$ cat config.mk
export PLATFORM = ihp-sg13g2
export DESIGN_NAME = io_entrada_teclado
export DESIGN_NICKNAME = d
export VERILOG_FILES = /design/src/rtl/io_entrada_teclado.sv
export SDC_FILE = /design/constraint.sdc
export NUM_CORES = 1
export LEC_CHECK = 0
export ABC_AREA = 1
export BUFFER_PORTS_ARGS = -buffer_cell sg13g2_buf_2
export CORE_MARGIN = 22
export CORE_UTILIZATION = 64
export CTS_CLUSTER_SIZE = 6
export DETAILED_ROUTE_END_ITERATION = 7
export PLACE_DENSITY = 0.95
export SYNTH_ARGS = -nofsm -noshare
export SYNTH_HDL_FRONTEND = slang
export SYNTH_SLANG_ARGS = --single-unit
$ cat constraint.sdc
create_clock -name clk -period 7.9 [get_ports clk]
set_clock_uncertainty 0.1 [all_clocks]
set_input_delay 1.58 -clock clk [delete_from_list [all_inputs] [get_ports clk]]
set_output_delay 1.58 -clock clk [all_outputs]
set_load 0.01 [all_outputs]
$ cat src/rtl/io_entrada_teclado.sv
// Keypad front end for the CPU IN path: synchronizes and debounces the button and switches,
// assembles decimal digits and hands the value over with valid/ack. Option: IO_AUTO_COMMIT_EN.
module io_entrada_teclado #(
    parameter int DEBOUNCE_CYCLES = 16,
    parameter int DATA_W          = 32,
    parameter int MAX_DIGITS      = 3
) (
    input  logic              clk,
    input  logic              reset,
    input  logic              btn_raw,
    input  logic [3:0]        sw_raw,
    input  logic              req,
    input  logic              ack,
    output logic [DATA_W-1:0] data_out,
    output logic              data_valid,
    output logic              busy,
    output logic              overflow,
    output logic              bad_key,
    output logic [3:0]        dig_uni,
    output logic [3:0]        dig_dez,
    output logic [3:0]        dig_cen,
    output logic              press_pulse,
    output logic [1:0]        dbg_state
);

    localparam int DEB_W = $clog2(DEBOUNCE_CYCLES + 1);
    localparam int CNT_W = $clog2(MAX_DIGITS + 1);

    // Handshake: data_valid rises when a value is committed and holds, with data_out
    // stable, until a single-cycle ack is seen; data_valid then falls the next cycle.
    typedef enum logic [1:0] {
        ST_IDLE    = 2'd0,
        ST_COLLECT = 2'd1,
        ST_DONE    = 2'd2
    } state_t;

    state_t              state_q;
    logic                btn_meta_q, btn_sync_q, btn_clean_q, btn_clean_dly_q;
    logic [3:0]          sw_meta_q, sw_sync_q;
    logic [DEB_W-1:0]    deb_cnt_q;
    logic                press_q, bad_q, valid_q, busy_q, over_q;
    logic [DATA_W-1:0]   acc_q, acc_d, data_q;
    logic [CNT_W-1:0]    count_q;
    logic [3:0]          dig_uni_q, dig_dez_q, dig_cen_q;
    logic                key_digit, key_enter, key_clear, key_bad;

    always_comb begin
        key_digit = (sw_sync_q <= 4'd9);
        key_enter = (sw_sync_q == 4'hF);
        key_clear = (sw_sync_q == 4'hE);
        key_bad   = (sw_sync_q >= 4'd10) && (sw_sync_q <= 4'd13);
        acc_d     = (acc_q << 3) + (acc_q << 1) + DATA_W'(sw_sync_q);
    end

    // Synchronizers, debounce and press edge detection.
    always_ff @(posedge clk or posedge reset) begin
        if (reset) begin
            btn_meta_q      <= 1'b0;
            btn_sync_q      <= 1'b0;
            sw_meta_q       <= 4'd0;
            sw_sync_q       <= 4'd0;
            deb_cnt_q       <= '0;
            btn_clean_q     <= 1'b0;
            btn_clean_dly_q <= 1'b0;
            press_q         <= 1'b0;
        end else begin
            btn_meta_q      <= btn_raw;
            btn_sync_q      <= btn_meta_q;
            sw_meta_q       <= sw_raw;
            sw_sync_q       <= sw_meta_q;
            btn_clean_dly_q <= btn_clean_q;
            press_q         <= btn_clean_q & ~btn_clean_dly_q;
            if (btn_sync_q == btn_clean_q) begin
                deb_cnt_q <= '0;
            end else if (deb_cnt_q == DEB_W'(DEBOUNCE_CYCLES - 1)) begin
                btn_clean_q <= btn_sync_q;
                deb_cnt_q   <= '0;
            end else begin
                deb_cnt_q <= deb_cnt_q + 1'b1;
            end
        end
    end

    always_ff @(posedge clk or posedge reset) begin
        if (reset) begin
            state_q   <= ST_IDLE;
            acc_q     <= '0;
            count_q   <= '0;
            data_q    <= '0;
            valid_q   <= 1'b0;
            busy_q    <= 1'b0;
            over_q    <= 1'b0;
            bad_q     <= 1'b0;
            dig_uni_q <= 4'd0;
            dig_dez_q <= 4'd0;
            dig_cen_q <= 4'd0;
        end else begin
            bad_q <= press_q & key_bad;
            case (state_q)
                ST_IDLE: begin
                    // A press arriving with req is ignored; collection starts clean.
                    if (req) begin
                        state_q   <= ST_COLLECT;
                        busy_q    <= 1'b1;
                        acc_q     <= '0;
                        count_q   <= '0;
                        over_q    <= 1'b0;
                        dig_uni_q <= 4'd0;
                        dig_dez_q <= 4'd0;
                        dig_cen_q <= 4'd0;
                    end
                end
                ST_COLLECT: begin
                    if (!req) begin
                        state_q <= ST_IDLE;
                        busy_q  <= 1'b0;
                        acc_q   <= '0;
                    end else if (press_q) begin
                        if (key_digit) begin
                            if (count_q < CNT_W'(MAX_DIGITS)) begin
                                acc_q     <= acc_d;
                                count_q   <= count_q + 1'b1;
                                dig_cen_q <= dig_dez_q;
                                dig_dez_q <= dig_uni_q;
                                dig_uni_q <= sw_sync_q;
`ifdef IO_AUTO_COMMIT_EN
                                if (count_q == CNT_W'(MAX_DIGITS - 1)) begin
                                    data_q  <= acc_d;
                                    valid_q <= 1'b1;
                                    busy_q  <= 1'b0;
                                    state_q <= ST_DONE;
                                end
`endif
                            end else begin
                                over_q <= 1'b1;
                            end
                        end else if (key_clear) begin
                            acc_q     <= '0;
                            count_q   <= '0;
                            over_q    <= 1'b0;
                            dig_uni_q <= 4'd0;
                            dig_dez_q <= 4'd0;
                            dig_cen_q <= 4'd0;
                        end else if (key_enter) begin
                            data_q  <= acc_q;
                            valid_q <= 1'b1;
                            busy_q  <= 1'b0;
                            state_q <= ST_DONE;
                        end
                    end
                end
                ST_DONE: begin
                    if (ack) begin
                        state_q <= ST_IDLE;
                        valid_q <= 1'b0;
                    end
                end
                default: begin
                    state_q <= ST_IDLE;
                    valid_q <= 1'b0;
                    busy_q  <= 1'b0;
                end
            endcase
        end
    end

    assign data_out    = data_q;
    assign data_valid  = valid_q;
    assign busy        = busy_q;
    assign overflow    = over_q;
    assign bad_key     = bad_q;
    assign dig_uni     = dig_uni_q;
    assign dig_dez     = dig_dez_q;
    assign dig_cen     = dig_cen_q;
    assign press_pulse = press_q;
    assign dbg_state   = state_q;

endmodule

==> flow_summary.json, run 1 <==
{
  "leakagePower_nw": 359.1,
  "wl_metal2_um": 10400,
  "areaGrowthSynthToFinish_pct": 9.773,
  "worstReg2RegStart": "acc_q[0]",
  "rows": 33,
  "antenna_found_initial": 0,
  "crit_path_start_kind": "primary input",
  "hold_depth": 0,
  "via_count": 4978,
  "cp_data_required_time_ns": 8.00,
  "drv_fanout": 1,
  "worstSetupPathType": "primary input to flop",
  "max-cap-violations": 0,
  "grt.total_usage_pct": 9.138,
  "worstSkewPairLatency_ns": 0.34,
  "rsz0062_at_grt": "false",
  "coreArea_sq_mm": 0.01581,
  "grt_max_degree": 17,
  "place_congestion": 0.4945,
  "path_clk_slew_ns": 0.04,
  "cts_resized": 0,
  "synth_nets": 708,
  "drt-total-wl_um": 19180,
  "start_util_pct": 65.19,
  "htree_levels": 4,
  "die_y_um": 170.9,
  "postSynthAreaPerCell_sq_um": 14.74,
  "min_to": "btn_sync_q",
  "die_w_um": 170.9,
  "cts_sinks": 102,
  "cts_tree": "done",
  "drive_gt1_share_pct": 16.39,
  "grt_pass1_wl_um": 30730,
  "insertedDiodeCount": 0,
  "p_per_area_mw_per_mm2": 115.1,
  "portBuffers": 59,
  "setup_tns_ns": 0,
  "via_per_inst": 6.277,
  "numCtsBuffers": 17,
  "nets": 794,
  "tightest_slew_ns": 0.3116,
  "route.metal3.wl_um": 7270,
  "synth_cells": 699,
  "root_buffer": "buf_4",
  "setup_viol": 0,
  "final_cell_mix": "o21ai_1 (104), dfrbpq_1 (102), inv_1 (99)",
  "crit_arrival_ns": 2.99,
  "cp-end-kind": "flop",
  "synth_warnings": 1,
  "yosysSeqAreaShare_pct": 48.50,
  "clk_path_buf_depth": 2,
  "worstRegToRegCells": 28,
  "drtAntennaViolNets": 0,
  "layout_commonest_cell": "o21ai_1",
  "violations": "fanout limit",
  "finalHoldViolCount": 0,
  "io_pins": 60,
  "grt_pass1_vias": 4815,
  "synth-main-ff-cell": "dfrbpq_1",
  "post-dp-hpwl_um": 14610,
  "synth-seq-cells": 102,
  "taps": 0,
  "status": "finished with violations",
  "fin_crit_sh_pct": 36.55,
  "overflow": 0,
  "hold_path.class": "flop to flop",
  "p_total_mw": 1.302,
  "wl_per_cell_um": 24.18,
  "drt_iter0_markers": 282,
  "max_freq_ghz": 0.3463,
  "first_pass_iters": 4,
  "worst_ir_drop_vdd_mv": 2.330,
  "layout_min_cycle_time_ns": 2.888,
  "drc": 0,
  "r2r_end": "acc_q[28]",
  "die_area_sq_mm": 0.02920,
  "metal4_length_um": 1493,
  "min-delay-start": "btn_meta_q",
  "r2r_slack_ns": 5.25,
  "relSlewSlack_pct": 87.57,
  "synth_area_sq_mm": 0.01030,
  "cts_post_setup_buffers_inserted": 0,
  "cts_hold_buf": 0,
  "drv_slew": 0,
  "ys_types": 27,
  "crit_fanout": 8
}
==> Yosys cell counts (5+ instances only) <==
| library cell | number | area (sq um) |
|---|---|---|
| dfrbpq_1 | 102 | 4997 |
| mux2_1 | 6 | 108.9 |
| o21ai_1 | 104 | 943.5 |
| and2_1 | 7 | 63.50 |
| inv_1 | 89 | 484.4 |
| xnor2_1 | 27 | 391.9 |
| nor2_1 | 48 | 348.4 |
| nand2b_1 | 5 | 45.36 |
| nor2b_1 | 12 | 108.9 |
| xor2_1 | 31 | 450.0 |
| nand2_1 | 98 | 711.2 |
| buf_1 | 24 | 174.2 |
| a21oi_1 | 38 | 344.7 |
| nand2_2 | 44 | 479.0 |
| nor3_1 | 14 | 127.0 |
| nand3_1 | 29 | 263.1 |
==> flip-flops by register name (all words and copies together) (netlist names), 2 cells and up <==
name,flops
acc_q,32
count_q,2
data_out,32
dbg_state,2
deb_cnt_q,5
dig_cen,4
dig_dez,4
dig_uni,4
sw_meta_q,4
sw_sync_q,4
==> critical path, stage by stage <==
cell     delay [ns]
buf_2          0.07
inv_1          0.04
nand3_1        0.07
nand2_1        0.07
nor2_1         0.08
nor2b_1        0.19
inv_1          0.10
nor2b_1        0.17
buf_1          0.19
buf_1          0.20
nand3_1        0.14
o21ai_1        0.08
==> metal layers <==
layer,global-route usage (%),part of all wire (%),vias to the layer above
Metal5,0,0.089,-
Metal4,0.5343,7.8,2
Metal3,12.32,38,245
Metal2,25.36,54,2242
Metal1,-,-,2489
==> stage by stage <==
| stage | setup slack, ns | area, sq um | hold slack (ns) | instances | utilization [%] |
|---|---|---|---|---|---|
| after floorplan | 4.257 | 10300 | 0.08358 | 699 | - |
| after global placement | 4.892 | 10860 | 0.08442 | 766 | 68.73 |
| after detailed placement | 4.738 | 10860 | 0.08422 | 766 | 68.73 |
| after CTS | 5.095 | 11310 | 0.09199 | 793 | 71.56 |
| after global routing | 4.876 | 11310 | 0.09567 | 793 | 71.56 |
| final | 5.012 | 11310 | 0.09448 | 793 | 71.56 |
==> worst max path at each step <==
stage               startpoint    endpoint  slack (ns)  depth (start not counted)
detailed placement         req  dig_cen[3]        4.74                         12
global route               req  dig_cen[3]        4.88                         12
floorplan                reset    acc_q[0]        4.26                          1
CTS                        req  dig_cen[3]        5.09                         12
finish                     req  dig_cen[3]        5.01                         12
global placement           req    acc_q[6]        4.89                         14
==> power by group <==
group	internal, mW	switching [mW]	total, mW
Sequential	0.763	0.0307	0.793
Clock	0.157	0.126	0.283
Combinational	0.0719	0.154	0.226
Total	0.991	0.311	1.30
==> kinds of logic after synthesis <==
logic type / after synthesis / synth area share, %
buf+inv: 120 / 7.273
simple gates: 266 / 21.89
compound gates: 146 / 12.92
flops: 102 / 48.50
mux: 7 / 1.250
xor+xnor: 58 / 8.171
==> layout make-up <==
type,count,area (sq um)
timing repair buffer,93,782.0
clock buffer,17,391.9
fill,665,4496
clock inverter,10,54.43
inverter,94,528.0
multi-input combinational,477,4558
sequential,102,4997
Power figures use the tool's default switching activity.
==> run 2: changes to the inputs <==
CORE_UTILIZATION = 54   (was 64)
PLACE_DENSITY = 0.91   (was 0.95)
clock period = 2.37 ns   (was 7.9 ns; I/O delays follow)
==> flow_summary.json, run 2 (synthesis gave the netlist of run 1 again) <==
{
  "setup_ws_ns": -0.02635,
  "cp_data_required_time_ns": 2.50,
  "hold_depth": 0,
  "layout_commonest_cell": "o21ai_1",
  "cp-end-kind": "flop",
  "cp-startpoint": "acc_q[0]",
  "nFillCells": 947,
  "max-cap-violations": 0,
  "slowest_stage": "dfrbpq_2",
  "worstRegToRegCells": 29,
  "path_clk_slew_ns": 0.04,
  "io_pins": 60,
  "first_pass_iters": 4,
  "wl_per_cell_um": 21.65,
  "overflow": 0,
  "relSlewSlack_pct": 84.11,
  "finalHoldViolCount": 0,
  "r2r_slack_ns": -0.03,
  "grt_max_degree": 17,
  "crit_top_cell": "nand2_2",
  "leakagePower_nw": 514.2,
  "post-dp-hpwl_um": 13850,
  "drt-total-wl_um": 17990,
  "min-delay-start": "sw_meta_q[3]",
  "grt.total_usage_pct": 7.268,
  "drv_fanout": 1,
  "grt_pass1_wl_um": 28300,
  "fin_hold_ws_ns": 0.09206,
  "start_util_pct": 54.97,
  "areaGrowthSynthToFinish_pct": 12.91,
  "worstReg2RegStart": "acc_q[0]",
  "crit_path_start_kind": "flop",
  "insertedDiodeCount": 0,
  "rows": 36,
  "worstSetupPathType": "flop to flop",
  "die_w_um": 182.1,
  "drive_gt1_share_pct": 17.69,
  "place_congestion": 0.4988,
  "drc": 0,
  "numCtsBuffers": 17,
  "htree_levels": 4,
  "r2r_end": "acc_q[28]",
  "status": "finished with violations",
  "tightest_slew_ns": 0.3984,
  "ff_latch_area_sq_mm": 0.005006,
  "violations": "fanout limit, setup timing",
  "portBuffers": 59,
  "antenna_found_initial": 0,
  "hold_path.class": "flop to flop",
  "fin_crit_sh_pct": 101.1,
  "worstSkewPairLatency_ns": 0.34,
  "die_area_sq_mm": 0.03317,
  "cts_tree": "done",
  "pre_cts_ws_ns": -0.05250,
  "via_count": 4884,
  "coreArea_sq_mm": 0.01875,
  "final_cell_mix": "o21ai_1 (104), inv_1 (98), dfrbpq_1 (97)",
  "rsz0062_at_grt": "true",
  "root_buffer": "buf_4",
  "crit_arrival_ns": 2.52,
  "layout_min_cycle_time_ns": 2.396,
  "die_y_um": 182.1,
  "nets": 832,
  "clk_path_buf_depth": 2,
  "drtAntennaViolNets": 0,
  "multi_input_area_sq_mm": 0.004587,
  "p_per_area_mw_per_mm2": 374.4,
  "worst_ir_drop_vdd_mv": 3.301,
  "grt_pass1_vias": 4744,
  "max_freq_ghz": 0.4173,
  "cts_sinks": 102,
  "via_per_inst": 5.877,
  "setup_viol": 2,
  "taps": 0,
  "max_stage_delay_ns": 0.23,
  "drv_slew": 0,
  "drt_iter0_markers": 249,
  "endpoint": "acc_q[28]",
  "crit_fanout": 5
}
run 2: cell count changes in the layout (fill, tap and decap cells not counted):
cell / previous run / this run
a21oi_1: 38 / 36
a21oi_2: 0 / 2
buf_1: 34 / 68
buf_2: 59 / 63
dfrbpq_1: 102 / 97
dfrbpq_2: 0 / 5
inv_1: 99 / 98
inv_2: 3 / 4
nand2_1: 98 / 94
nand2_2: 44 / 48
nor2_1: 48 / 47
nor2_2: 2 / 3
run 2: power by group:
part / switching (mW) / internal, mW / total (mW)
clock network: 0.418 / 0.522 / 0.941
logic: 0.518 / 0.262 / 0.779
registers: 0.0881 / 2.55 / 2.64
total: 1.02 / 3.33 / 4.36
run 2: layout make-up:
cell class | instances | area share, %
Clock inverter | 10 | 0.4679
Multi-Input combinational cell | 477 | 39.43
Sequential cell | 102 | 43.03
Inverter | 94 | 4.554
Timing Repair Buffer | 131 | 9.155
Clock buffer | 17 | 3.369
run 2: through the flow:
step / TNS, ns / instance area (sq um) / utilization [%] / std cells / power [mW]
after CTS: 0 / 11460 / 61.12 / 810 / 4.365
final: -0.03227 / 11630 / 62.06 / 831 / 4.356
after floorplan: 0 / 10310 / - / 699 / 3.175
after global placement: 0 / 10990 / 58.61 / 782 / 3.386
after global routing: -0.8745 / 11630 / 62.06 / 831 / 4.533
after detailed placement: -0.05250 / 10990 / 58.61 / 782 / 3.422
run 2: worst min path at each step:
stage                               to
after CTS                 sw_sync_q[3]
after detailed placement    btn_sync_q
after global placement    sw_sync_q[2]
after floorplan             btn_sync_q
final                     sw_sync_q[3]
after global routing        btn_meta_q
run 2: worst max-delay path, delay by kind of cell (launching register included):
kind / cells / cell delay (ns)
AOI/OAI and AO/OA: 2 / 0.24
buffers and inverters: 1 / 0.07
DFF: 1 / 0.23
and+or+nand+nor: 26 / 1.64
run 2: per-layer routing:
metal | wire, um | track usage, % | share of wire [%] | vias to the layer above
Metal2 | 9705 | 18.81 | 54 | 2171
Metal3 | 7407 | 10.91 | 41 | 145
Metal5 | 23 | 0 | 0.13 | -
Metal4 | 851 | 0.3122 | 4.7 | 2
Metal1 | - | - | - | 2566
run 2: timing repair:
item                       CTS  global route
setup buffers                1            21
gates resized for setup      6             7
setup endpoints to repair    2             8
hold buffers                 0             0
pin swaps                    1            10
==> run 3: changes to the inputs <==
ABC_AREA = not set   (was 1)
CORE_UTILIZATION = 55   (was 54)
PLACE_DENSITY = 0.9   (was 0.91)
==> flow_summary.json, run 3 <==
{
  "grt_pass1_vias": 6438,
  "hold_path.class": "flop to flop",
  "tightest_slew_ns": 0.3528,
  "synth_area_sq_mm": 0.01296,
  "violations": "fanout limit",
  "coreArea_sq_mm": 0.02315,
  "crit_path_start_kind": "flop",
  "grt_pass1_wl_um": 40940,
  "finalHoldViolCount": 0,
  "rows": 40,
  "relSlewSlack_pct": 85.93,
  "stdcell_count": 1041,
  "ys_types": 35,
  "clk_path_buf_depth": 2,
  "leakagePower_nw": 631.0,
  "io_pins": 60,
  "fin_hold_ws_ns": 0.09279,
  "wl_per_cell_um": 25.26,
  "portBuffers": 59,
  "post-dp-hpwl_um": 19620,
  "cp-end-kind": "flop",
  "setup_ws_ns": 0.06262,
  "worstSetupPathType": "flop to flop",
  "worstSkewPairLatency_ns": 0.30,
  "stdcell_area_sq_mm": 0.01459,
  "max_freq_ghz": 0.4334,
  "via_count": 6801,
  "start_util_pct": 55.98,
  "drv_slew": 0,
  "crit_arrival_ns": 2.38,
  "cts_hold_buf": 0,
  "areaGrowthSynthToFinish_pct": 12.54,
  "drive_gt1_share_pct": 10.95,
  "layout_min_cycle_time_ns": 2.307,
  "synth_cells": 900,
  "antenna_found_initial": 0,
  "placed_area_sq_mm": 0.01357,
  "synthTopCellsByCount": "nand2_1 (120), o21ai_1 (118), dfrbpq_1 (102)",
  "max-cap-violations": 0,
  "status": "finished with violations",
  "grt.total_usage_pct": 8.897,
  "synth_nets": 909,
  "nFillCells": 1143,
  "synth-main-ff-cell": "dfrbpq_1",
  "synth_warnings": 1,
  "drtAntennaViolNets": 0,
  "synth-seq-cells": 102,
  "setup_viol": 0,
  "drt-total-wl_um": 26300,
  "cts_sinks": 102,
  "via_per_inst": 6.533,
  "final_cell_mix": "nand2_1 (120), buf_1 (120), o21ai_1 (118)",
  "place_congestion": 0.5202,
  "overflow": 0,
  "cts_tree": "done",
  "synth_area_leaders": "dfrbpq_1 (39%), o21ai_1 (8.3%), xnor2_1 (7.3%)",
  "postSynthAreaPerCell_sq_um": 14.40,
  "numCtsBuffers": 17,
  "drt_iter0_markers": 553,
  "r2r_slack_ns": 0.06,
  "worst_ir_drop_vdd_mv": 4.359,
  "yosysTopAreaCell": "dfrbpq_1",
  "root_buffer": "buf_8",
  "drc": 0,
  "insertedDiodeCount": 0,
  "synthMostInstantiatedCell": "nand2_1",
  "die_y_um": 197.5,
  "htree_levels": 4,
  "pre_cts_ws_ns": 0.01548,
  "yosysTopAreaCellShare_pct": 38.56,
  "crit_fanout": 5,
  "path_clk_slew_ns": 0.03,
  "placed_cells_incl_taps": 992,
  "fin_crit_sh_pct": 97.36,
  "die_area_sq_mm": 0.03901,
  "setup_tns_ns": 0,
  "first_pass_iters": 7,
  "taps": 0,
  "die_w_um": 197.5,
  "drv_fanout": 1,
  "grt_max_degree": 17,
  "yosysSeqAreaShare_pct": 38.56,
  "cp_data_required_time_ns": 2.45,
  "nets": 1042,
  "p_per_area_mw_per_mm2": 285.2
}
## run 3: cell count changes in the layout (fill, tap and decap cells not counted), moves of 19 or more
cell and change:
mux2_1 +29, buf_1 +52, inv_1 -43, xnor2_1 +38, nand2_1 +26, a21oi_1 +19, nand2_2 -48
## run 3: layout make-up
class	count	area (sq um)	share of cell area [%]
Clock buffer	17	749.3	5.137
Inverter	48	266.7	1.829
Sequential cell	102	5010	34.34
Multi-Input combinational cell	666	6858	47.02
Clock inverter	10	54.43	0.3732
Timing Repair Buffer	198	1647	11.29
## run 3: layer usage
layer	vias to the layer above	wire length, um	GRT usage, %
Metal1	3379	-	-
Metal2	3085	13670	23.40
Metal3	333	10780	13.03
Metal4	4	1770	0.3896
Metal5	-	70	0
## run 3: repair_timing
action                     in CTS  in global routing
setup buffers                   3                 19
pin swaps                       3                 14
setup endpoints to repair       5                 13
gates resized for setup         1                 15
## run 3: final timing paths
check                             startpoint           end  cells after the start
worst max-delay path                acc_q[5]     acc_q[22]                     15
min in group asynchronous              reset     acc_q[23]                      3
worst max register to register      acc_q[5]     acc_q[22]                     15
worst min register to register  sw_meta_q[0]  sw_sync_q[0]                      0
worst min-delay path            sw_meta_q[0]  sw_sync_q[0]                      0
max in group asynchronous              reset     acc_q[30]                      4
## run 3: power breakdown
part	switching, mW	total, mW	internal (mW)
sequential	0.0296	2.41	2.38
combinational	0.130	0.206	0.0760
clock	0.518	1.54	1.02
## run 3: kinds of logic (layout without fill, tap and decap cells)
family,Yosys count,after routing,synth area share (%)
AOI/OAI and AO/OA,218,218,16.57
xor gates and xnor gates,92,92,10.30
buffers and inverters,132,273,8.638
DFF,102,102,38.56
muxes,35,35,4.900
and+or+nand+nor,321,321,21.03
## run 3: through the flow
stage	total power, mW	util [%]
after floorplan	2.573	-
after global placement	2.617	58.61
after detailed placement	2.627	58.61
after CTS	4.170	62.18
after global routing	4.260	63.00
final	4.160	63.00
## run 3: worst max-delay path, stage by stage (launching register included)
cell	delay (ns)
dfrbpq_2	0.20
buf_1	0.09
buf_1	0.09
nand2_1	0.12
o21ai_1	0.10
a221oi_1	0.23
o21ai_1	0.10
o21ai_1	0.17
a21o_1	0.16
nand4_1	0.16
a221oi_1	0.19
buf_2	0.15
buf_1	0.09
buf_1	0.08
xnor2_1	0.07
o21ai_1	0.08
